This run uses the IHP SG13G2 PDK with a modified .lib file. The gates' delay, capacitance and power values were changed, so the results differ from those of the original IHP SG13G2. The other PDK files (.lef, .gds, wire RC) are unchanged.

--- src/rtl/bcd_seq_divider.sv ---
// bcd_seq_divider: two-digit BCD divider, restoring divide then double-dabble.
// Ports: clk, rst_n, start, a_bcd, b_bcd -> q_bcd, r_bcd, busy, done, div_zero, bad_digit.
// Option: define BCD_DIV_EARLY_EXIT_EN to skip DIV when dividend < divisor.
module bcd_seq_divider #(
  parameter logic [3:0] BLANK_CODE = 4'hF,
  parameter int         Q_BITS     = 7
) (
  input  logic       clk,
  input  logic       rst_n,
  input  logic       start,
  input  logic [7:0] a_bcd,
  input  logic [7:0] b_bcd,
  output logic [7:0] q_bcd,
  output logic [7:0] r_bcd,
  output logic       busy,
  output logic       done,
  output logic       div_zero,
  output logic       bad_digit
);
  localparam int CW = $clog2(Q_BITS);

  typedef enum logic [2:0] {
    IDLE, LOAD, DIV, CONV, DONE
  } state_t;

  state_t state, state_nx;

  logic [7:0]        a_q, b_q;
  logic [Q_BITS-1:0] dvd, dvs, rem;
  logic [Q_BITS-1:0] a_bin, b_bin;
  logic [Q_BITS:0]   rem_sh;
  logic [7:0]        qb, rb, qb_nx, rb_nx;
  logic [CW-1:0]     cnt;
  logic              last, bad, zero, early, ge;

  function automatic logic [3:0] dval(input logic [3:0] d);
    return (d == BLANK_CODE) ? 4'd0 : d;
  endfunction

  function automatic logic dbad(input logic [3:0] d);
    return (d > 4'd9) && (d != BLANK_CODE);
  endfunction

  function automatic logic [Q_BITS-1:0] to_bin(input logic [7:0] x);
    return Q_BITS'(dval(x[7:4])) * Q_BITS'(10)
         + Q_BITS'(dval(x[3:0]));
  endfunction

  // add-3 correction on each digit, then shift one binary bit in
  function automatic logic [7:0] dd_step(input logic [7:0] b,
                                         input logic       s);
    logic [3:0] t, u;
    t = b[7:4];
    u = b[3:0];
    if (t > 4'd4) t = t + 4'd3;
    if (u > 4'd4) u = u + 4'd3;
    return 8'({t, u, s});
  endfunction

  assign a_bin = to_bin(a_q);
  assign b_bin = to_bin(b_q);
  assign bad   = dbad(a_q[7:4]) | dbad(a_q[3:0])
               | dbad(b_q[7:4]) | dbad(b_q[3:0]);
  assign zero  = (b_bin == '0);
`ifdef BCD_DIV_EARLY_EXIT_EN
  assign early = (a_bin < b_bin);
`else
  assign early = 1'b0;
`endif
  assign last   = (cnt == CW'(Q_BITS - 1));
  // dvd doubles as dividend shifter and quotient collector
  assign rem_sh = {rem, dvd[Q_BITS-1]};
  assign ge     = (rem_sh >= {1'b0, dvs});
  assign qb_nx  = dd_step(qb, dvd[Q_BITS-1]);
  assign rb_nx  = dd_step(rb, rem[Q_BITS-1]);

  always_ff @(posedge clk) begin
    if (!rst_n) state <= IDLE;
    else        state <= state_nx;
  end

  always_comb begin
    state_nx = state;
    unique case (state)
      IDLE: if (start) state_nx = LOAD;
      LOAD: begin
        if (bad || zero) state_nx = DONE;
        else if (early)  state_nx = CONV;
        else             state_nx = DIV;
      end
      DIV:  if (last) state_nx = CONV;
      CONV: if (last) state_nx = DONE;
      DONE: state_nx = IDLE;
      default: state_nx = IDLE;
    endcase
  end

  always_comb begin
    busy = (state != IDLE);
    done = (state == DONE);
  end

  always_ff @(posedge clk) begin
    if (!rst_n) begin
      a_q       <= '0;
      b_q       <= '0;
      dvd       <= '0;
      dvs       <= '0;
      rem       <= '0;
      qb        <= '0;
      rb        <= '0;
      cnt       <= '0;
      q_bcd     <= {BLANK_CODE, BLANK_CODE};
      r_bcd     <= {BLANK_CODE, BLANK_CODE};
      div_zero  <= 1'b0;
      bad_digit <= 1'b0;
    end else begin
      unique case (state)
        IDLE: begin
          if (start) begin
            a_q <= a_bcd;
            b_q <= b_bcd;
          end
        end
        LOAD: begin
          cnt <= '0;
          qb  <= '0;
          rb  <= '0;
          if (bad || zero) begin
            bad_digit <= bad;
            div_zero  <= ~bad;
            q_bcd     <= {BLANK_CODE, BLANK_CODE};
            r_bcd     <= {BLANK_CODE, BLANK_CODE};
          end else begin
            bad_digit <= 1'b0;
            div_zero  <= 1'b0;
            dvs       <= b_bin;
            if (early) begin
              dvd <= '0;
              rem <= a_bin;
            end else begin
              dvd <= a_bin;
              rem <= '0;
            end
          end
        end
        DIV: begin
          rem <= ge ? rem_sh[Q_BITS-1:0] - dvs
                    : rem_sh[Q_BITS-1:0];
          dvd <= {dvd[Q_BITS-2:0], ge};
          cnt <= last ? '0 : cnt + 1'b1;
        end
        CONV: begin
          qb  <= qb_nx;
          rb  <= rb_nx;
          dvd <= {dvd[Q_BITS-2:0], 1'b0};
          rem <= {rem[Q_BITS-2:0], 1'b0};
          cnt <= cnt + 1'b1;
          if (last) begin
            q_bcd <= qb_nx;
            r_bcd <= rb_nx;
          end
        end
        DONE: ;
        default: ;
      endcase
    end
  end

endmodule
--- config.mk ---
export PLATFORM = ihp-sg13g2
export DESIGN_NAME = bcd_seq_divider
export DESIGN_NICKNAME = d
export VERILOG_FILES = /design/src/rtl/bcd_seq_divider.sv
export SDC_FILE = /design/constraint.sdc
export NUM_CORES = 1
export LEC_CHECK = 0
export BUFFER_PORTS_ARGS = -buffer_cell sg13g2_buf_2
export CORE_UTILIZATION = 60
export DETAILED_ROUTE_END_ITERATION = 12
export LIB_FILES = /design/modified/sg13g2_stdcell_typ_1p20V_25C.lib
export PLACE_DENSITY = 0.84
export SLEW_MARGIN = 20
export SYNTH_ARGS = -nofsm -noshare
export SYNTH_HDL_FRONTEND = slang
export SYNTH_SLANG_ARGS = --single-unit
--- constraint.sdc ---
create_clock -name clk -period 4.25 [get_ports clk]
set_input_delay 0.425 -clock clk [delete_from_list [all_inputs] [get_ports clk]]
set_output_delay 0.425 -clock clk [all_outputs]
set_load 0.03 [all_outputs]
--- ihp-sg13g2_excerpts/config.mk ---
# From ihp-sg13g2/config.mk (excerpt)
# The design's config.mk overrides what is set with ?=.
export DONT_USE_CELLS += \
sg13g2_lgcp_1 \
sg13g2_sighold \
sg13g2_slgcp_1 \
sg13g2_dfrbp_2
export MIN_ROUTING_LAYER    ?= Metal2
export MAX_ROUTING_LAYER    ?= Metal5
--- ihp-sg13g2_excerpts/tech.lef ---
# From ihp-sg13g2/lef/sg13g2_tech.lef (excerpt)
LAYER Metal1
  TYPE ROUTING ;
  DIRECTION HORIZONTAL ;
  PITCH 0.42 ;
  WIDTH 0.16 ;
END Metal1
LAYER Metal2
  TYPE ROUTING ;
  DIRECTION VERTICAL ;
  PITCH 0.48 ;
  WIDTH 0.20 ;
END Metal2
LAYER Metal3
  TYPE ROUTING ;
  DIRECTION HORIZONTAL ;
  PITCH 0.42 ;
  WIDTH 0.20 ;
END Metal3
LAYER Metal4
  TYPE ROUTING ;
  DIRECTION VERTICAL ;
  PITCH 0.48 ;
  WIDTH 0.20 ;
END Metal4
LAYER Metal5
  TYPE ROUTING ;
  DIRECTION HORIZONTAL ;
  PITCH 0.42 ;
  WIDTH 0.20 ;
END Metal5
# From ihp-sg13g2/lef/sg13g2_stdcell.lef (excerpt)
SITE CoreSite
  CLASS CORE ;
  SIZE 0.48 BY 3.78 ;
END CoreSite
--- ihp-sg13g2_excerpts/setRC.tcl ---
# From ihp-sg13g2/setRC.tcl (excerpt)
# kohm/um and pF/um, for estimates until the routed wires are extracted.
set_layer_rc -layer Metal2 -resistance 2.53519E-03 -capacitance 1.69121E-04
set_layer_rc -layer Metal3 -resistance 1.54329E-03 -capacitance 1.82832E-04
set_layer_rc -layer Metal4 -resistance 6.31424E-04 -capacitance 1.66454E-04
set_layer_rc -layer Metal5 -resistance 6.84051E-04 -capacitance 8.57431E-05
set_wire_rc -signal -resistance 2.07259E-03 -capacitance 1.73072E-04
set_wire_rc -clock -resistance 2.48603E-03 -capacitance 1.44812E-04
--- ihp-sg13g2_excerpts/modified/cells.lib ---
/* modified .lib (not the original values) */
/* An excerpt, not the whole library; the values are the modified ones that the flow read. It holds,
   for a selection of cell families, the type with the most instances after synthesis (run 1). It
   also covers part of the worst setup path after layout (run 1). Delay tables are given for some
   arcs of that path, cut to the rows and columns near its slews and loads. Where several tables fit
   an arc's edges, the slowest sets its delay; tables that set no delay on this path are left out.
   The other tables are samples, cut to their first index points. Everything else is left out. */
/* /design/modified/sg13g2_stdcell_typ_1p20V_25C.lib (modified) */
library (sg13g2_stdcell_typ_1p20V_25C) {
  delay_model : table_lookup;
  capacitive_load_unit (1,pf);
  leakage_power_unit : "1pW";
  time_unit : "1ns";
  voltage_unit : "1V";
  nom_voltage : 1.2;
  power_lut_template (POWER_7x7ds1) {
    variable_1 : input_transition_time;
    variable_2 : total_output_net_capacitance;
  }
  lu_table_template (TIMING_DELAY_7x7ds1) {
    variable_1 : input_net_transition;
    variable_2 : total_output_net_capacitance;
  }
  power_lut_template (passive_POWER_7x1ds1) {
    variable_1 : input_transition_time;
  }
  cell (sg13g2_a21oi_1) {
    area : 9.072;
    cell_leakage_power : 187.742;
    pin (Y) {
      direction : "output";
      function : "!((A1*A2)+B1)";
    }
    pin (A1) {
      direction : "input";
      capacitance : 0.00280295;
    }
    pin (A2) {
      direction : "input";
      capacitance : 0.00283603;
    }
    pin (B1) {
      direction : "input";
      capacitance : 0.00267681;
    }
  }
  cell (sg13g2_a21oi_2) {
    area : 14.5152;
    pin (Y) {
      direction : "output";
      function : "!((A1*A2)+B1)";
      timing () {
        related_pin : "A2";
        timing_sense : negative_unate;
        timing_type : combinational;
        cell_fall (TIMING_DELAY_7x7ds1) {
          index_1 ("0.174, 0.3294, 0.6408");
          index_2 ("0.001, 0.0468");
          values ( \
            "0.0961666, 0.230414", \
            "0.123532, 0.289566", \
            "0.15996, 0.38196" \
          );
        }
      }
    }
    pin (A1) {
      direction : "input";
      capacitance : 0.00540613;
    }
    pin (A2) {
      direction : "input";
      capacitance : 0.00565466;
    }
    pin (B1) {
      direction : "input";
      capacitance : 0.0052453;
    }
  }
  cell (sg13g2_and2_1) {
    area : 9.072;
    cell_leakage_power : 257.331;
    pin (X) {
      direction : "output";
      function : "(A*B)";
      timing () {
        related_pin : "A";
        timing_sense : positive_unate;
        timing_type : combinational;
        cell_rise (TIMING_DELAY_7x7ds1) {
          index_1 ("0.0186, 0.0966");
          index_2 ("0.001, 0.0234, 0.039");
          values ( \
            "0.0497231, 0.101311, 0.134089", \
            "0.0738654, 0.126184, 0.158904" \
          );
        }
      }
    }
    pin (A) {
      direction : "input";
      capacitance : 0.00279682;
    }
    pin (B) {
      direction : "input";
      capacitance : 0.00278973;
    }
  }
  cell (sg13g2_buf_1) {
    area : 7.2576;
    cell_leakage_power : 260.348;
    pin (X) {
      direction : "output";
      function : "A";
      timing () {
        related_pin : "A";
        timing_sense : positive_unate;
        timing_type : combinational;
        cell_rise (TIMING_DELAY_7x7ds1) {
          index_1 ("0.0186, 0.0966, 0.174");
          index_2 ("0.001, 0.0234, 0.039, 0.0648, 0.108");
          values ( \
            "0.0472159, 0.109549, 0.150946, 0.219278, 0.333421", \
            "0.0788256, 0.141767, 0.183231, 0.251455, 0.365773", \
            "0.0985986, 0.16224, 0.203626, 0.271965, 0.386129" \
          );
        }
      }
    }
    pin (A) {
      direction : "input";
      capacitance : 0.0024671;
    }
  }
  cell (sg13g2_dfrbpq_1) {
    area : 48.9888;
    cell_leakage_power : 1388.6;
    pin (Q) {
      direction : "output";
      function : "IQ";
      timing () {
        related_pin : "CLK";
        timing_sense : non_unate;
        timing_type : rising_edge;
        cell_rise (TIMING_DELAY_7x7ds1) {
          index_1 ("0.0186, 0.0966");
          index_2 ("0.001, 0.0234, 0.039");
          values ( \
            "0.114108, 0.161736, 0.193357", \
            "0.141535, 0.189582, 0.221288" \
          );
        }
      }
    }
    pin (CLK) {
      direction : "input";
      capacitance : 0.00296356;
      internal_power () {
        rise_power (passive_POWER_7x1ds1) {
          index_1 ("0.0186, 0.0966, 0.174");
          values ( \
            "0.00994212, 0.00959445, 0.00961821" \
          );
        }
      }
    }
    pin (D) {
      direction : "input";
      capacitance : 0.00151899;
    }
    pin (RESET_B) {
      direction : "input";
      capacitance : 0.00544273;
    }
    ff (IQ,IQN) {
      clear : "RESET_B'";
      clocked_on : "CLK";
      next_state : "D";
    }
  }
  cell (sg13g2_inv_1) {
    area : 5.4432;
    cell_leakage_power : 140.497;
    pin (Y) {
      direction : "output";
      function : "!(A)";
      timing () {
        related_pin : "A";
        timing_sense : negative_unate;
        timing_type : combinational;
        cell_rise (TIMING_DELAY_7x7ds1) {
          index_1 ("0.0186, 0.0966");
          index_2 ("0.001, 0.0234");
          values ( \
            "0.0185082, 0.0764072", \
            "0.0358501, 0.114641" \
          );
        }
      }
    }
    pin (A) {
      direction : "input";
      capacitance : 0.0029248;
    }
  }
  cell (sg13g2_mux2_1) {
    area : 18.144;
    cell_leakage_power : 638.018;
    pin (X) {
      direction : "output";
      function : "(!S*A0)+(S*A1)";
      timing () {
        related_pin : "S";
        timing_sense : negative_unate;
        timing_type : combinational;
        when : "(A0 * !A1)";
        cell_fall (TIMING_DELAY_7x7ds1) {
          index_1 ("0.0966, 0.174, 0.3294");
          index_2 ("0.001, 0.0234");
          values ( \
            "0.185751, 0.257037", \
            "0.208727, 0.279885", \
            "0.241685, 0.312944" \
          );
        }
      }
      internal_power () {
        related_pin : "S";
        rise_power (POWER_7x7ds1) {
          index_1 ("0.0186, 0.0966, 0.174");
          index_2 ("0.001, 0.0234, 0.039");
          values ( \
            "0.00862293, 0.0089845, 0.00901063", \
            "0.00853616, 0.00887939, 0.00893487", \
            "0.00850652, 0.00878249, 0.00884101" \
          );
        }
      }
    }
    pin (A0) {
      direction : "input";
      capacitance : 0.00314202;
    }
    pin (A1) {
      direction : "input";
      capacitance : 0.00325961;
    }
    pin (S) {
      direction : "input";
      capacitance : 0.00570685;
    }
  }
  cell (sg13g2_nand2_1) {
    area : 7.2576;
    cell_leakage_power : 113.744;
    pin (Y) {
      direction : "output";
      function : "!(A*B)";
    }
    pin (A) {
      direction : "input";
      capacitance : 0.0034054;
    }
    pin (B) {
      direction : "input";
      capacitance : 0.00351418;
    }
  }
  cell (sg13g2_nand3b_1) {
    area : 12.7008;
    pin (Y) {
      direction : "output";
      function : "!(!A_N*B*C)";
      timing () {
        related_pin : "C";
        timing_sense : negative_unate;
        timing_type : combinational;
        cell_fall (TIMING_DELAY_7x7ds1) {
          index_1 ("0.0186, 0.0966");
          index_2 ("0.001, 0.0234, 0.039");
          values ( \
            "0.0710769, 0.231647, 0.341641", \
            "0.100562, 0.267802, 0.378386" \
          );
        }
      }
    }
    pin (A_N) {
      direction : "input";
      capacitance : 0.00262262;
    }
    pin (B) {
      direction : "input";
      capacitance : 0.00350825;
    }
    pin (C) {
      direction : "input";
      capacitance : 0.00352801;
    }
  }
  cell (sg13g2_nor2_1) {
    area : 7.2576;
    cell_leakage_power : 115.264;
    pin (Y) {
      direction : "output";
      function : "!(A+B)";
    }
    pin (A) {
      direction : "input";
      capacitance : 0.00276702;
    }
    pin (B) {
      direction : "input";
      capacitance : 0.00265634;
    }
  }
  cell (sg13g2_nor2_2) {
    area : 10.8864;
    pin (Y) {
      direction : "output";
      function : "!(A+B)";
      timing () {
        related_pin : "A";
        timing_sense : negative_unate;
        timing_type : combinational;
        cell_rise (TIMING_DELAY_7x7ds1) {
          index_1 ("0.174, 0.3294");
          index_2 ("0.039, 0.0648");
          values ( \
            "0.148798, 0.203184", \
            "0.180811, 0.239993" \
          );
        }
      }
    }
    pin (A) {
      direction : "input";
      capacitance : 0.00528102;
    }
    pin (B) {
      direction : "input";
      capacitance : 0.00509993;
    }
  }
  cell (sg13g2_o21ai_1) {
    area : 9.072;
    cell_leakage_power : 188.694;
    pin (Y) {
      direction : "output";
      function : "!((A1+A2)*B1)";
      timing () {
        related_pin : "A2";
        timing_sense : negative_unate;
        timing_type : combinational;
        cell_fall (TIMING_DELAY_7x7ds1) {
          index_1 ("0.0966, 0.174, 0.3294");
          index_2 ("0.001, 0.0234");
          values ( \
            "0.0613143, 0.165366", \
            "0.0737659, 0.193699", \
            "0.0884958, 0.239325" \
          );
        }
      }
      internal_power () {
        related_pin : "B1";
        rise_power (POWER_7x7ds1) {
          index_1 ("0.0186, 0.0966, 0.174");
          index_2 ("0.001, 0.0234, 0.039");
          values ( \
            "0.00177792, 0.00231708, 0.00230907", \
            "0.00161691, 0.00206929, 0.0021102", \
            "0.00177258, 0.00191743, 0.00206058" \
          );
        }
      }
    }
    pin (A1) {
      direction : "input";
      capacitance : 0.00431558;
    }
    pin (A2) {
      direction : "input";
      capacitance : 0.00427597;
    }
    pin (B1) {
      direction : "input";
      capacitance : 0.00410833;
    }
  }
  cell (sg13g2_or2_1) {
    area : 9.072;
    cell_leakage_power : 232.088;
    pin (X) {
      direction : "output";
      function : "(A+B)";
      timing () {
        related_pin : "A";
        timing_sense : positive_unate;
        timing_type : combinational;
        cell_rise (TIMING_DELAY_7x7ds1) {
          index_1 ("0.0186, 0.0966");
          index_2 ("0.001, 0.0234, 0.039");
          values ( \
            "0.0400204, 0.0868621, 0.1177", \
            "0.0664066, 0.11362, 0.144495" \
          );
        }
      }
    }
    pin (A) {
      direction : "input";
      capacitance : 0.00261688;
    }
    pin (B) {
      direction : "input";
      capacitance : 0.00243495;
    }
  }
  cell (sg13g2_tiehi) {
    area : 7.2576;
    cell_leakage_power : 109.745;
    pin (L_HI) {
      direction : "output";
      function : "1";
    }
  }
  cell (sg13g2_xnor2_1) {
    area : 14.5152;
    cell_leakage_power : 290.203;
    pin (Y) {
      direction : "output";
      function : "!(A^B)";
      timing () {
        related_pin : "A";
        timing_sense : non_unate;
        timing_type : combinational;
        cell_rise (TIMING_DELAY_7x7ds1) {
          index_1 ("0.0186, 0.0966");
          index_2 ("0.001, 0.0234, 0.039");
          values ( \
            "0.0500444, 0.171502, 0.254239", \
            "0.0753828, 0.201096, 0.284169" \
          );
        }
      }
    }
    pin (A) {
      direction : "input";
      capacitance : 0.00674615;
    }
    pin (B) {
      direction : "input";
      capacitance : 0.00610597;
    }
  }
}
# results with the modified .lib
After elaboration in Yosys (flattened, before gate mapping)
Index checks and enable logic that the tools add are counted.
{"block": "totals", "inputBits": 19, "elab_cells": 99, "regBits": 77}
{"block": "classes", "muxes": 29, "eq_ne": 18, "n_lt_le_gt_ge": 9, "n_bitwise": 5, "reduce_logical": 15, "add_sub_neg": 8, "n_mul": 2}
{"cell": "8-bit one-hot mux with 2 select lines", "n": 4}
{"cell": "7-bit one-hot mux with 3 select lines", "n": 2}
{"cell": "4-bit 2-to-1 mux", "n": 6}
{"cell": "8-bit 2-to-1 mux", "n": 3}
{"cell": "3-bit 2-to-1 mux", "n": 7}
{"cell": "7-bit 2-to-1 mux", "n": 3}
{"cell": "4-bit == test, second input constant", "n": 4}
{"cell": "4-bit by 3-bit greater-than comparator with 1-bit output, second input constant", "n": 4}
{"cell": "4-bit greater-than comparator, second input constant", "n": 4}
{"cell": "4-bit inequality test, second input constant", "n": 4}
{"cell": "7-bit by 4-bit adder with 7-bit output", "n": 2}
{"cell": "4-bit by 3-bit multiplier with 6-bit output, second input constant", "n": 2}
{"cell": "3-bit one-hot mux with 4 select lines", "n": 1}
{"cell": "2-bit inequality test, second input constant", "n": 5}
{"cell": "3-bit one-hot mux with 3 select lines", "n": 1}
{"cell": "4-bit by 2-bit adder with 4-bit output, second input constant", "n": 2}
{"cell": "8-bit by 7-bit greater-or-equal comparator with 1-bit output", "n": 1}
{"cell": "7-bit logical NOT", "n": 1}
{"cell": "7-bit subtractor", "n": 1}
{"cell": "3-bit by 2-bit adder with 3-bit output, second input constant", "n": 2}
{"cell": "3-bit by 2-bit == test with 1-bit output, second input constant", "n": 2}
{"cell": "3-bit == test, second input constant", "n": 2}
{"cell": "2-bit AND reduction", "n": 3}
{"cell": "3-bit AND reduction", "n": 2}
{"cell": "10 further kinds", "n": 18}

Logic depth before layout (Yosys ltp)
Gate-level depths: netlist (run 1).
{"block": "logic_depth", "depth_word": 8, "depth_mapped": 12, "mapped_depth_nobuf": 8}

Worst setup path after synthesis (run 1)
Ideal clock, no wire load.
{"block": "synth_path", "kind": "register to register", "from": "register b_q[6]", "to": "register rem[1]", "path_buffers": 3, "slack_ps": 2653, "t_required_ps": 4157, "path_stages_with_launch": 12, "arrival_time_ps": 1503, "cell_sequence": "dfrbpq_1 > buf_4 > nand3_1 > nand4_1 > a221oi_1 > a21o_1 > a221oi_1 > a21o_2 > buf_8 > buf_8 > nand4_1 > o21ai_1"}
{"block": "synth_via", "elab_chain_cells": 8, "word_cells_on_any_way": 13, "cone_classes": "add/sub (1); mul (1); order compare (1); eq/ne (3); mux (1); bitwise (2); reduce/logical (4)"}
{"item": "from (decl)", "line_no": "28", "source": "logic [7:0] a_q, b_q;"}
{"item": "from (signal assigned)", "line_no": "106", "source": "b_q <= '0;"}
{"item": "from (signal assigned)", "line_no": "122", "source": "b_q <= b_bcd;"}
{"item": "4-bit == test", "line_no": "37", "source": "return (d == BLANK_CODE) ? 4'd0 : d;"}
{"item": "4-bit 2-to-1 mux", "line_no": "37"}
{"item": "4-bit by 3-bit multiplier with 6-bit output", "line_no": "45", "source": "return Q_BITS'(dval(x[7:4])) * Q_BITS'(10)"}
{"item": "7-bit by 4-bit adder with 7-bit output", "line_no": "46", "source": "+ Q_BITS'(dval(x[3:0]));"}
{"item": "7-bit logical NOT", "line_no": "64", "source": "assign zero = (b_bin == '0);"}
{"item": "1-bit logical OR *", "line_no": "129", "source": "if (bad || zero) begin"}
{"item": "2-bit inequality test (no line) *"}
{"item": "2-bit AND reduction (no line) *"}
{"item": "to (signal assigned)", "line_no": "140", "source": "rem <= a_bin;"}
{"item": "to (signal assigned)", "line_no": "148", "source": "rem <= ge ? rem_sh[Q_BITS-1:0] - dvs"}
{"item": "to (signal assigned)", "line_no": "157", "source": "rem <= {rem[Q_BITS-2:0], 1'b0};"}
{"item": "to (decl)", "line_no": "29", "source": "logic [Q_BITS-1:0] dvd, dvs, rem;"}
Every way passes the cells marked *; elsewhere a longest branch is shown, timed or not.
A chain may end at the register's enable or synchronous reset.

Worst setup path after layout (run 1)
{"block": "layout_path", "from": "register b_q[1]", "to": "register r_bcd[5]"}
{"block": "layout_via", "elab_chain_cells": 7, "word_cells_on_any_way": 11, "cone_classes": "add/sub (1); order compare (1); eq/ne (3); mux (1); bitwise (1); reduce/logical (4)"}
{"item": "4-bit == test", "line_no": "37"}
{"item": "4-bit 2-to-1 mux", "line_no": "37"}
{"item": "7-bit by 4-bit adder with 7-bit output", "line_no": "46"}
{"item": "7-bit logical NOT", "line_no": "64"}
{"item": "1-bit logical OR *", "line_no": "129"}
{"item": "2-bit inequality test (no line) *"}
{"item": "3-bit AND reduction (no line) *"}
{"item": "to (signal assigned)", "line_no": "114", "source": "r_bcd <= {BLANK_CODE, BLANK_CODE};"}
{"item": "to (signal assigned)", "line_no": "133", "source": "r_bcd <= {BLANK_CODE, BLANK_CODE};"}
{"item": "to (signal assigned)", "line_no": "161", "source": "r_bcd <= rb_nx;"}
{"item": "to (decl)", "line_no": "14", "source": "output logic [7:0] r_bcd,"}
Marked as above.

Cells and area after synthesis (run 1), for the excerpt's cell types
{"cell_type": "dfrbpq_1", "n": 77, "total_area_um2": 3772.1}
{"cell_type": "nor2_1", "n": 57, "total_area_um2": 413.7}
{"cell_type": "o21ai_1", "n": 55, "total_area_um2": 499.0}
{"cell_type": "a21oi_1", "n": 53, "total_area_um2": 480.8}
{"cell_type": "nand2_1", "n": 46, "total_area_um2": 333.8}
{"cell_type": "buf_1", "n": 45, "total_area_um2": 326.6}
{"cell_type": "and2_1", "n": 36, "total_area_um2": 326.6}
{"cell_type": "mux2_1", "n": 34, "total_area_um2": 616.9}
{"cell_type": "inv_1", "n": 25, "total_area_um2": 136.1}
{"cell_type": "xnor2_1", "n": 13, "total_area_um2": 188.7}
{"cell_type": "nand3b_1", "n": 7, "total_area_um2": 88.9}
{"cell_type": "or2_1", "n": 7, "total_area_um2": 63.5}
{"cell_type": "a21oi_2", "n": 1, "total_area_um2": 14.5}
{"cell_type": "nor2_2", "n": 1, "total_area_um2": 10.9}
{"cell_type": "tiehi", "n": 1, "total_area_um2": 7.3}
{"cell_type": "types not in the excerpt (19)", "n": 200, "total_area_um2": 2194.6}
{"cell_type": "all cells", "n": 658, "total_area_um2": 9474.0}

Slew, load and delay along the final worst setup path (run 1)
Loads are pin plus wire capacitance. Wire resistance can move a delay away from a plain table lookup.
{"block": "layout_launch", "kind": "register to register", "launch_clock_arrival_ns": 0.3214}
{"cell_type": "dfrbpq_1", "arc": "CLK to Q", "edges": "rise to rise", "input_wire_delay_ns": 0.0000, "input_transition_ns": 0.0342, "load_pF": 0.0229, "cell_delay_ns": 0.1661, "out_arrival_ns": 0.4875}
{"cell_type": "buf_1", "arc": "A to X", "edges": "rise to rise", "input_wire_delay_ns": 0.0002, "input_transition_ns": 0.0726, "load_pF": 0.0278, "cell_delay_ns": 0.1432, "out_arrival_ns": 0.6309}
{"cell_type": "buf_1", "arc": "A to X", "edges": "rise to rise", "input_wire_delay_ns": 0.0004, "input_transition_ns": 0.1133, "load_pF": 0.0208, "cell_delay_ns": 0.1387, "out_arrival_ns": 0.7700}
{"cell_type": "nand3b_1", "arc": "C to Y", "edges": "rise to fall", "input_wire_delay_ns": 0.0002, "input_transition_ns": 0.0881, "load_pF": 0.0036, "cell_delay_ns": 0.1163, "out_arrival_ns": 0.8865}
{"cell_type": "a221oi_1", "arc": "B1 to Y", "edges": "fall to rise", "input_wire_delay_ns": 0.0000, "input_transition_ns": 0.0789, "load_pF": 0.0193, "cell_delay_ns": 0.3131, "out_arrival_ns": 1.1996}
{"cell_type": "o21ai_1", "arc": "A2 to Y", "edges": "rise to fall", "input_wire_delay_ns": 0.0003, "input_transition_ns": 0.3293, "load_pF": 0.0050, "cell_delay_ns": 0.1157, "out_arrival_ns": 1.3156}
{"cell_type": "a221oi_1", "arc": "A1 to Y", "edges": "fall to rise", "input_wire_delay_ns": 0.0000, "input_transition_ns": 0.0742, "load_pF": 0.0147, "cell_delay_ns": 0.2782, "out_arrival_ns": 1.5938}
{"cell_type": "a21oi_2", "arc": "A2 to Y", "edges": "rise to fall", "input_wire_delay_ns": 0.0001, "input_transition_ns": 0.2691, "load_pF": 0.0404, "cell_delay_ns": 0.2448, "out_arrival_ns": 1.8388}
{"cell_type": "nor2_2", "arc": "A to Y", "edges": "fall to rise", "input_wire_delay_ns": 0.0005, "input_transition_ns": 0.1816, "load_pF": 0.0527, "cell_delay_ns": 0.1785, "out_arrival_ns": 2.0177}
{"cell_type": "buf_1", "arc": "A to X", "edges": "rise to rise", "input_wire_delay_ns": 0.0005, "input_transition_ns": 0.1675, "load_pF": 0.0566, "cell_delay_ns": 0.2479, "out_arrival_ns": 2.2661}
{"cell_type": "mux2_1", "arc": "S to X", "edges": "rise to fall", "input_wire_delay_ns": 0.0005, "input_transition_ns": 0.2230, "load_pF": 0.0042, "cell_delay_ns": 0.2293, "out_arrival_ns": 2.4959}
{"block": "layout_capture", "arrival_time_ns": 2.4960, "t_required_ns": 4.4814, "slack_ns": 1.9854}

# results with the modified .lib
==> results of run 1 <==
==> metal layers <==
| layer | part of all wire | GRT usage |
|---|---|---|
| Metal2 | 0.54 | 0.260 |
| Metal3 | 0.40 | 0.132 |
| Metal4 | 0.066 | 0.00683 |
| Metal5 | 0 | 0 |
==> kinds of logic after synthesis <==
logic type             after synthesis  share of synthesized area
buffers and inverters               83                     0.0686
XOR/XNOR                            19                     0.0291
AND/OR/NAND/NOR                    285                      0.268
flip-flops                          77                      0.398
AO/OA/AOI/OAI                      159                      0.171
other                                1                   0.000766
multiplexers                        34                     0.0651
==> registers in the layout, indices dropped and copies added (netlist names) <==
| name | flops |
|---|---|
| qb | 8 |
| rb | 8 |
| rem | 7 |
| dvs | 7 |
| q_bcd | 8 |
| a_q | 8 |
| state | 3 |
| b_q | 8 |
| div_zero | 1 |
| r_bcd | 8 |
| dvd | 7 |
| bad_digit | 1 |
| cnt | 3 |
==> power groups by stage <==
stage                     logic [uW]  clock network, uW  registers (uW)
after global placement           354                  0             951
after CTS                        367                448             945
after detailed placement         364                  0             953
after global routing             411                481             950
final                            372                441             946
after floorplan                  320                  0             932
==> stage by stage <==
| stage | util | setup slack [ns] |
|---|---|---|
| after global routing | 0.700 | 1.80 |
| final | 0.700 | 1.99 |
| after global placement | 0.673 | 2.15 |
| after floorplan | - | 2.65 |
| after detailed placement | 0.673 | 2.06 |
| after CTS | 0.700 | 2.03 |
==> area by class of cell <==
cell class	count	area (sq um)
Multi-Input combinational cell	497	5050
Fill cell	727	4550
Sequential cell	77	3770
Timing Repair Buffer	85	686
Tie cell	77	559
Clock buffer	17	392
Inverter	25	136
Clock inverter	3	16.3
==> placed cells by master, fill, tap and decap left out <==
| master | Yosys | routed |
|---|---|---|
| sg13g2_nor3_1 | 23 | 23 |
| sg13g2_mux2_1 | 34 | 34 |
| sg13g2_nor2b_1 | 7 | 7 |
| sg13g2_nand3_1 | 38 | 38 |
| sg13g2_nor4_1 | 1 | 1 |
| sg13g2_a221oi_1 | 12 | 12 |
| sg13g2_tiehi | 1 | 77 |
| sg13g2_a22oi_1 | 21 | 21 |
| sg13g2_buf_1 | 45 | 47 |
| sg13g2_a21o_2 | 2 | 2 |
| sg13g2_or2_1 | 7 | 7 |
| sg13g2_buf_8 | 4 | 16 |
| sg13g2_nand2b_1 | 30 | 30 |
| sg13g2_xor2_1 | 6 | 6 |
| sg13g2_and2_1 | 36 | 36 |
| sg13g2_and4_1 | 5 | 5 |
| sg13g2_or4_1 | 4 | 4 |
| sg13g2_buf_4 | 2 | 1 |
| sg13g2_a21oi_2 | 1 | 1 |
| sg13g2_buf_2 | 7 | 38 |
| sg13g2_nand2_2 | 1 | 1 |
| sg13g2_nand2_1 | 46 | 46 |
| sg13g2_a21o_1 | 15 | 15 |
| sg13g2_nand4_1 | 12 | 12 |
| sg13g2_and3_1 | 5 | 5 |
| sg13g2_nor2_2 | 1 | 1 |
| sg13g2_nor2_1 | 57 | 57 |
| sg13g2_nand3b_1 | 7 | 7 |
| sg13g2_inv_1 | 25 | 28 |
| sg13g2_xnor2_1 | 13 | 13 |
| sg13g2_or3_1 | 5 | 5 |
| sg13g2_a21oi_1 | 53 | 53 |
| sg13g2_o21ai_1 | 55 | 55 |
| sg13g2_dfrbpq_1 | 77 | 77 |
==> path summary, 6_finish.rpt <==
check	endpoint	cells past startpoint	slack, ns
worst min register to register	bad_digit	2	0.25
worst min-delay path	bad_digit	2	0.25
worst max-delay path	r_bcd[5]	10	1.99
worst max register to register	r_bcd[5]	10	1.99
==> worst max-delay path, delay by kind of cell (launching register included) <==
family	cells	cell delay, ns
AOI/OAI and AO/OA	4	0.95
and+or+nand+nor	2	0.30
buffers and inverters	3	0.53
muxes	1	0.23
DFF	1	0.17
==> summary.md, run 1 <==
| Metric | Value |
|---|---|
| Outcome | complete, but fails checks |
| Failing checks | fanout limit |
| Power Dens Cells | approximately 170 nW/um^2 |
| Worst-skew pair later-pin latency | roughly 0.32 ns |
| Fin nets | between 700 and 800 |
| Portion of total power attributed to the clock network | 0.251 |
| Number of max-cap violations | 0 |
| CTS sink count | between 70 and 80 |
| Diodes inserted | 0 |
| Worst hold margin | about 0.25 ns |
| Yosys top cell area share | 0.398 |
| CP Data Arrival Time | between 2 and 3 ns |
| CP startpoint kind | flop |
| Count leader, synth | sg13g2_dfrbpq_1 |
| Primary flip-flop cell chosen by synthesis mapping | sg13g2_dfrbpq_1 |
| Worst hold path startpoint | bad_digit |
| Post-detailed-routing wire length | ~17000 um |
| Pin count of the biggest net entering global routing | 17 |
| Startpoint of the most critical register-to-register path | b_q[1] |
| DRC errors left | 0 |
| Global placement routability congestion | around 0.49 |
| Crit Path Class | reg -> reg |
| Min cycle time layout | about 2.3 ns |
| Number of placement rows | 32 |
| Final cycle utilization of the critical path | 0.533 |
| Core Area | approximately 15000 sq um |
| Count of endpoints failing hold in the final timing report | 0 |
| Quantity of I/O buffers inserted on ports | 38 |
| Instance count of the mapped netlist | 658 |
| Antenna-violating nets left | 0 |
| CTS hold repair buffers | 0 |
| Post-cts sizing count | 0 |
| Final std cell area, no fill | between 10000 and 15000 sq um |
| Upper clock frequency limit | between 400 and 500 MHz |
| Area of the die | around 26000 sq um |
| Sequential cell fraction of total power | 0.537 |
| Worst EP required | ~4.5 ns |
| Clock transition at the registers of the reported paths | around 0.03 ns |
| Die Ht | ~160 um |
| Vias in the first global route | 4846 |
| Cell-by-cell trace of the critical path | buf_1 -> buf_1 -> nand3b_1 -> a221oi_1 -> o21ai_1 -> a221oi_1 -> a21oi_2 -> nor2_2 -> buf_1 -> mux2_1 |
| Part of the Yosys area used for sequential elements | 0.398 |
| Fraction of layout cells with a size suffix above 1 | 0.0768 |
| HPWL after detailed placement | about 13000 um |
| Actual slew at the worst max-slew pin | 0.440 ns |
| CTS H-Tree Depth | 4 |
| Setup repair after global routing missed its margin | no |
| Tapcells | 0 |
| Power dissipated by switching net loads | roughly 460 uW |
| Top cells by instance count after synthesis | sg13g2_dfrbpq_1, sg13g2_nor2_1, sg13g2_o21ai_1, sg13g2_a21oi_1, sg13g2_nand2_1 |
| Initial standard-cell utilization of the core | 0.625 |
| Slowest stage cell on the critical path | sg13g2_a221oi_1 |
| Area of placed instances | 10200 sq um |
| Number of warnings reported in the yosys synthesis log | 1 |
| Total global routing overflow | 0 |
| IO Pins | 39 |
| Switching Fraction | 0.261 |
| CP most frequent cell | sg13g2_buf_1 |
| Final routed wire length divided by cell count | ~22 um |
| Worst clock skew | 0.00527 ns |
| Average footprint of a synthesized cell | about 14 sq um |
| Library cell with the largest summed area after synthesis | sg13g2_dfrbpq_1 |
| Normalized max-slew margin | 0.824 |
| Critical Path End Type | flop |
| Number of max-fanout violations in the final report | 1 |
| Path type of the worst min-delay path | reg -> reg |
| CTS tree | done |
| Pins Over Slew Limit | 0 |
| IR drop worst, VDD | around 3.2 mV |
| Metal4 wire length | between 1000 and 1500 um |
| Initial antenna violation count | 0 |
| Global-route usage over all layers | 0.0955 |
| Drt first-iter violations | around 360 |
| Placed cell count | 761 |
| Vias after detailed routing | between 4000 and 5000 |
| Gate power share | 0.212 |
| Via density per instance | 6.30 |
| Delay of the slowest cell on the worst path | roughly 0.31 ns |
| Metal2 WL | around 9400 um |
| Post-synth design cell area | 9470 sq um |
| Main area contributors after synthesis | sg13g2_dfrbpq_1, sg13g2_mux2_1, sg13g2_o21ai_1 |
| Post-synth cell types | 34 |
| 1st-pass router iterations | 4 |
| Launching element of the worst setup path | b_q[1] |
| Leak pwr | 0.665 uW |
| Non-filler instance count after layout | approximately 780 |
| Count of final setup violators | 0 |
| First-pass GRT wire length | a little under 30000 um |
| Sum of negative setup slack | 0 ns |
| Synthesized flop and latch total | between 70 and 80 |
| Highest fanout seen on the critical path | 8 |
| Width of the die | around 160 um |
| Total Metal3 wirelength after detailed routing | around 7000 um |
| Area delta synth->final | 11.9% |
| Cts bufs inserted | 17 |
| Internal power consumption | 1300 uW |
| Total power after layout | 1760 uW |
| Root Buffer Master | sg13g2_buf_4 |
| Number of buffers on the longest clock path | 2 |
| Buffers inserted during post-CTS setup optimization | 0 |
No activity file was read; power rests on OpenSTA's default activity.
==> run 2, diff against run 1 <==
--- a/config.mk
+++ b/config.mk
@@ -6,10 +6,10 @@
 export NUM_CORES = 1
 export LEC_CHECK = 0
 export BUFFER_PORTS_ARGS = -buffer_cell sg13g2_buf_2
-export CORE_UTILIZATION = 60
+export CORE_UTILIZATION = 55
 export DETAILED_ROUTE_END_ITERATION = 12
 export LIB_FILES = /design/modified/sg13g2_stdcell_typ_1p20V_25C.lib
-export PLACE_DENSITY = 0.84
+export PLACE_DENSITY = 0.81
 export SLEW_MARGIN = 20
 export SYNTH_ARGS = -nofsm -noshare
 export SYNTH_HDL_FRONTEND = slang
==> constraint.sdc (replaced) <==
create_clock -name clk -period 2 [get_ports clk]
set_input_delay 0.2 -clock clk [delete_from_list [all_inputs] [get_ports clk]]
set_output_delay 0.2 -clock clk [all_outputs]
set_load 0.03 [all_outputs]
# results with the modified .lib
==> summary.md, run 2 (synthesis gave the netlist of run 1 again) <==
| Metric | Value |
|---|---|
| Total global routing overflow | 0 |
| Fin nets | 809 |
| Metal4 Usage GRT | 0.00475 |
| Leading cell types in the layout, fill and taps excluded | sg13g2_dfrbpq_1, sg13g2_tiehi, sg13g2_nor2_1 |
| CTS hold repair buffers | 0 |
| IO Pins | 39 |
| Quantity of I/O buffers inserted on ports | 38 |
| Global-route usage over all layers | 0.0876 |
| Endpoint with the worst hold slack | a_q[5] |
| Via density per instance | about 6.3 |
| Highest fanout seen on the critical path | 7 |
| Antenna-violating nets left | 0 |
| CP Data Arrival Time | ~2.1 ns |
| Final cycle utilization of the critical path | 0.932 |
| CP most frequent cell | sg13g2_a221oi_1 |
| Clock transition at the registers of the reported paths | ~0.030 ns |
| Worst EP required | around 2.2 ns |
| Total Metal3 wirelength after detailed routing | 6860 um |
| Busiest layer in global routing | Metal2 |
| Root Buffer Master | sg13g2_buf_4 |
| Actual slew at the worst max-slew pin | around 0.33 ns |
| Diodes inserted | 0 |
| Family with the most delay on the worst path | simple AND/OR/NAND/NOR gates |
| Global Route Metal2 Usage | 0.247 |
| Worst-skew pair later-pin latency | 0.33 ns |
| Sum of negative setup slack | 0 ns |
| Slowest stage cell on the critical path | sg13g2_nand4_1 |
| HPWL after detailed placement | 13700 um |
| Number of max-cap violations | 0 |
| Drt first-iter violations | between 400 and 500 |
| Cts bufs inserted | 17 |
| Power Dens Cells | 351 nW/um^2 |
| DRC errors left | 0 |
| Outcome | complete, but fails checks |
| Crit Path Class | reg -> reg |
| Fraction of layout cells with a size suffix above 1 | 0.0860 |
| Count of endpoints failing hold in the final timing report | 0 |
| Failing checks | fanout limit |
| Total power after layout | approximately 3800 uW |
| CP startpoint kind | flop |
| Metal4 wire length | ~1400 um |
| CTS sink count | a little under 80 |
| Leak pwr | around 0.84 uW |
| Metal3 Track Usage GR | 0.115 |
| Number of max-fanout violations in the final report | 1 |
| Startpoint of the most critical register-to-register path | dvd[6] |
| Worst clock skew | between 0.005 and 0.006 ns |
| Initial antenna violation count | 0 |
| Tapcells | 0 |
| Min cycle time layout | 1.86 ns |
| Pins Over Slew Limit | 0 |
| Number of cells on the worst hold path | 3 |
| First-pass GRT wire length | 28900 um |
| Critical R2R Capture | dvd[0] |
| Initial standard-cell utilization of the core | 0.565 |
| Area of the die | between 20000 and 30000 sq um |
| Core Area | 16800 sq um |
| Cell-by-cell trace of the critical path | nor2b_1 -> a221oi_1 -> nand4_1 -> a221oi_1 -> or3_1 -> nand3_1 -> a221oi_1 -> nand2b_1 |
| CTS tree | done |
| Critical Path End Type | flop |
| Number of buffers on the longest clock path | 2 |
| Delay of the slowest cell on the worst path | around 0.37 ns |
| 1st-pass router iterations | 5 |
| IR drop worst, VDD | roughly 3.4 mV |
| Normalized max-slew margin | 0.867 |
| CTS H-Tree Depth | 4 |
| Vias in the first global route | 4797 |
| Die Ht | 166 um |
| R2R Setup Slk | approximately 0.14 ns |
| Count of final setup violators | 0 |
| Vias after detailed routing | 5022 |
| Area delta synth->final | 12.9% |
| Critical path depth in cells | 8 |
| Metal2 WL | around 9400 um |
| Final routed wire length divided by cell count | between 20 and 25 um |
| Path type of the worst min-delay path | in -> reg |
| Pin count of the biggest net entering global routing | 17 |
| Number of placement rows | 34 |
| Depth of the worst register-to-register path | 8 |
| Global placement routability congestion | between 0.4 and 0.5 |
| Width of the die | about 170 um |
| Buffers plus inverters on the worst setup path | 0 |
| Upper clock frequency limit | between 500 and 600 MHz |
| Worst hold path startpoint | a_bcd[5] |
| Post-detailed-routing wire length | around 18000 um |
-- run 2: changes by cell type in the layout (fill, tap and decap cells not counted) --
cell / before / now
sg13g2_buf_1: 47 / 49
sg13g2_buf_2: 38 / 46
-- run 2: worst reg2reg max path, delay by kind of cell (launching register included) --
kind,cells,stage delay [ns]
compound gates,3,0.76
simple gates,5,0.86
flops,1,0.16
-- run 2: layout make-up --
| class | count | area, sq um |
|---|---|---|
| Clock buffer | 17 | 392 |
| Fill cell | 888 | 6090 |
| Multi-Input combinational cell | 497 | 5050 |
| Timing Repair Buffer | 95 | 773 |
| Tie cell | 77 | 559 |
| Inverter | 25 | 136 |
| Clock inverter | 3 | 16.3 |
| Sequential cell | 77 | 3770 |
-- run 2: worst max path at each step --
stage,startpoint,to,slack [ns]
finish,dvd[6],dvd[0],0.14
global route,b_q[4],dvd[4],-0.02
CTS,b_q[4],rem[3],0.05
detailed placement,b_q[4],rem[3],0.06
global placement,b_q[6],dvd[0],0.11
floorplan,b_q[6],rem[1],0.40
-- run 2: per-layer routing --
metal | vias to the layer above | share of wire
Metal4 | 0 | 0.077
Metal2 | 2210 | 0.53
Metal1 | 2546 | -
Metal5 | - | 0
Metal3 | 266 | 0.39
-- run 2: power by group --
group          internal (uW)  switching [uW]
clock                    506             430
sequential              1930            71.8
combinational            329             482
-- run 2: through the flow --
step	cells	utilization	hold slack [ns]	instance area, sq um	worst slack [ns]
6_report	791	0.637	0.117	10700	0.137
5_1_grt	791	0.637	0.0923	10700	-0.0160
4_1_cts	785	0.634	0.101	10600	0.0473
3_5_place_dp	765	0.610	0.231	10200	0.0624
3_3_place_gp	765	0.610	0.227	10200	0.108
2_1_floorplan	734	-	0.235	10000	0.403
-- run 2: repair_timing --
item | in CTS | in global routing
endpoints found under the setup margin | 0 | 30
resized for setup | 0 | 7
setup buffers | 0 | 6
==> run 3, diff against run 2 <==
--- a/config.mk
+++ b/config.mk
@@ -6,10 +6,10 @@
 export NUM_CORES = 1
 export LEC_CHECK = 0
 export BUFFER_PORTS_ARGS = -buffer_cell sg13g2_buf_2
-export CORE_UTILIZATION = 55
+export CORE_UTILIZATION = 60
 export DETAILED_ROUTE_END_ITERATION = 12
 export LIB_FILES = /design/modified/sg13g2_stdcell_typ_1p20V_25C.lib
-export PLACE_DENSITY = 0.81
+export PLACE_DENSITY = 0.84
 export SLEW_MARGIN = 20
 export SYNTH_ARGS = -nofsm -noshare
 export SYNTH_HDL_FRONTEND = slang
==> constraint.sdc (replaced) <==
create_clock -name clk -period 2.2 [get_ports clk]
set_input_delay 0.22 -clock clk [delete_from_list [all_inputs] [get_ports clk]]
set_output_delay 0.22 -clock clk [all_outputs]
set_load 0.03 [all_outputs]
# results with the modified .lib
==> summary.md, run 3 (synthesis gave the netlist of run 1 again) <==
| Metric | Value |
|---|---|
| Final std cell area, no fill | approximately 11000 sq um |
| Leading cell types in the layout, fill and taps excluded | sg13g2_dfrbpq_1, sg13g2_tiehi, sg13g2_nor2_1 |
| CTS sink count | 77 |
| Sum of negative setup slack | 0 ns |
| Final cycle utilization of the critical path | 0.902 |
| Core Area | ~15000 sq um |
| Outcome | complete, but fails checks |
| Failing checks | fanout limit |
| HPWL after detailed placement | roughly 13000 um |
| Worst-skew pair later-pin latency | 0.32 ns |
| Number of max-fanout violations in the final report | 1 |
| Area of the die | 25800 sq um |
| Final routed wire length divided by cell count | around 22 um |
| Worst clock skew | between 0.005 and 0.006 ns |
| Launching element of the worst setup path | b_q[6] |
| DRC errors left | 0 |
| Leak pwr | about 0.66 uW |
| Setup repair after global routing missed its margin | no |
| 1st-pass router iterations | 5 |
| CTS hold repair buffers | 0 |
| Initial standard-cell utilization of the core | 0.625 |
| Global Route Metal2 Usage | 0.243 |
| Clock transition at the registers of the reported paths | about 0.03 ns |
| Total Metal3 wirelength after detailed routing | approximately 6900 um |
| Area of placed instances | 10200 sq um |
| Number of buffers on the longest clock path | 2 |
| Vias after detailed routing | ~4900 |
| Cts bufs inserted | 17 |
| Global placement routability congestion | roughly 0.48 |
| Fin nets | 803 |
| Post-detailed-routing wire length | between 15000 and 20000 um |
| CP Data Arrival Time | 2.22 ns |
| Quantity of I/O buffers inserted on ports | 38 |
| Tapcells | 0 |
| Startpoint of the most critical register-to-register path | b_q[6] |
| Area delta synth->final | 12.3% |
| Metal2 WL | 8980 um |
| Highest fanout seen on the critical path | 8 |
| IR drop worst, VDD | ~7.5 mV |
| Diodes inserted | 0 |
| Die Ht | between 150 and 200 um |
| Count of endpoints failing hold in the final timing report | 0 |
| Power Dens Cells | roughly 320 nW/um^2 |
| Worst hold path startpoint | a_bcd[6] |
| CP startpoint kind | flop |
| Normalized max-slew margin | 0.833 |
| First-pass GRT wire length | roughly 28000 um |
| IO Pins | 39 |
| Non-filler instance count after layout | roughly 790 |
| Metal4 wire length | around 1000 um |
| Fraction of layout cells with a size suffix above 1 | 0.0790 |
| Worst EP required | between 2 and 2.5 ns |
| Metal4 Usage GRT | 0.00333 |
| Via density per instance | 6.23 |
| Number of fillers in the final layout | between 700 and 800 |
| Initial antenna violation count | 0 |
| Busiest layer in global routing | Metal2 |
| Vias in the first global route | 4684 |
| Width of the die | 161 um |
| Min cycle time layout | approximately 2 ns |
| Pin count of the biggest net entering global routing | 17 |
| Critical Path End Type | flop |
| Upper clock frequency limit | around 500 MHz |
| R2R Setup Slk | about 0.22 ns |
| Antenna-violating nets left | 0 |
| CTS tree | done |
| Drt first-iter violations | slightly above 400 |
| Actual slew at the worst max-slew pin | between 0.4 and 0.5 ns |
| Global-route usage over all layers | 0.0900 |
| Count of final setup violators | 0 |
| Root Buffer Master | sg13g2_buf_4 |
| Placed cell count | roughly 760 |
| Path type of the worst min-delay path | in -> reg |
| CTS H-Tree Depth | 4 |
| Crit Path Class | reg -> reg |
| Total global routing overflow | 0 |
| Number of max-cap violations | 0 |
| Number of placement rows | 32 |
| Pins Over Slew Limit | 0 |
| Metal3 Track Usage GR | 0.128 |
run 3: changes by cell type in the layout (fill, tap and decap cells not counted):
cell / change
sg13g2_buf_2: -6
run 3: cell type report:
class	count	area (sq um)	area share
clock buffer	17	392	0.0368
clock inverter	3	16.3	0.00153
inverter	25	136	0.0128
multi-input combinational	497	5050	0.474
sequential	77	3770	0.355
tie	77	559	0.0525
timing repair buffer	89	719	0.0675
run 3: path summary, 6_finish.rpt:
path / to / cells after the start
setup / recovery: dvd[0] / 9
hold / removal: a_q[6] / 3
setup reg to reg: dvd[0] / 9
hold reg to reg: bad_digit / 2
run 3: worst max-delay path, stage by stage (launching register included):
cell             delay [ns]
sg13g2_dfrbpq_1        0.16
sg13g2_buf_1           0.17
sg13g2_xnor2_1         0.17
sg13g2_a221oi_1        0.21
sg13g2_a21o_1          0.18
sg13g2_a221oi_1        0.29
sg13g2_a21o_2          0.27
sg13g2_buf_1           0.19
sg13g2_nand4_1         0.19
sg13g2_nand2b_1        0.08
run 3: metal layers:
layer / vias to the layer above / part of all wire
Metal5: - / 0.0049
Metal4: 13 / 0.060
Metal3: 208 / 0.41
Metal2: 2145 / 0.53
Metal1: 2523 / -
run 3: per-stage QoR:
stage	setup WS [ns]	hold WS [ns]	utilization	power [uW]
2_1_floorplan	0.603	0.235	-	2420
3_3_place_gp	0.312	0.246	0.674	2520
3_5_place_dp	0.246	0.244	0.674	2550
4_1_cts	0.234	0.124	0.701	3390
5_1_grt	0.0294	0.110	0.702	3540
6_report	0.215	0.138	0.702	3390
run 3: report_power, final:
part           internal, uW  total [uW]  switching [uW]
logic                   291         719             427
registers              1760        1830            65.8
clock network           460         843             382
total                  2510        3390             875
run 3: what timing repair did:
action | CTS | global route
setup buffers | 0 | 2
endpoints found under the setup margin | 0 | 1
endpoints found under the hold margin | 0 | 0
gates resized for setup | 0 | 0
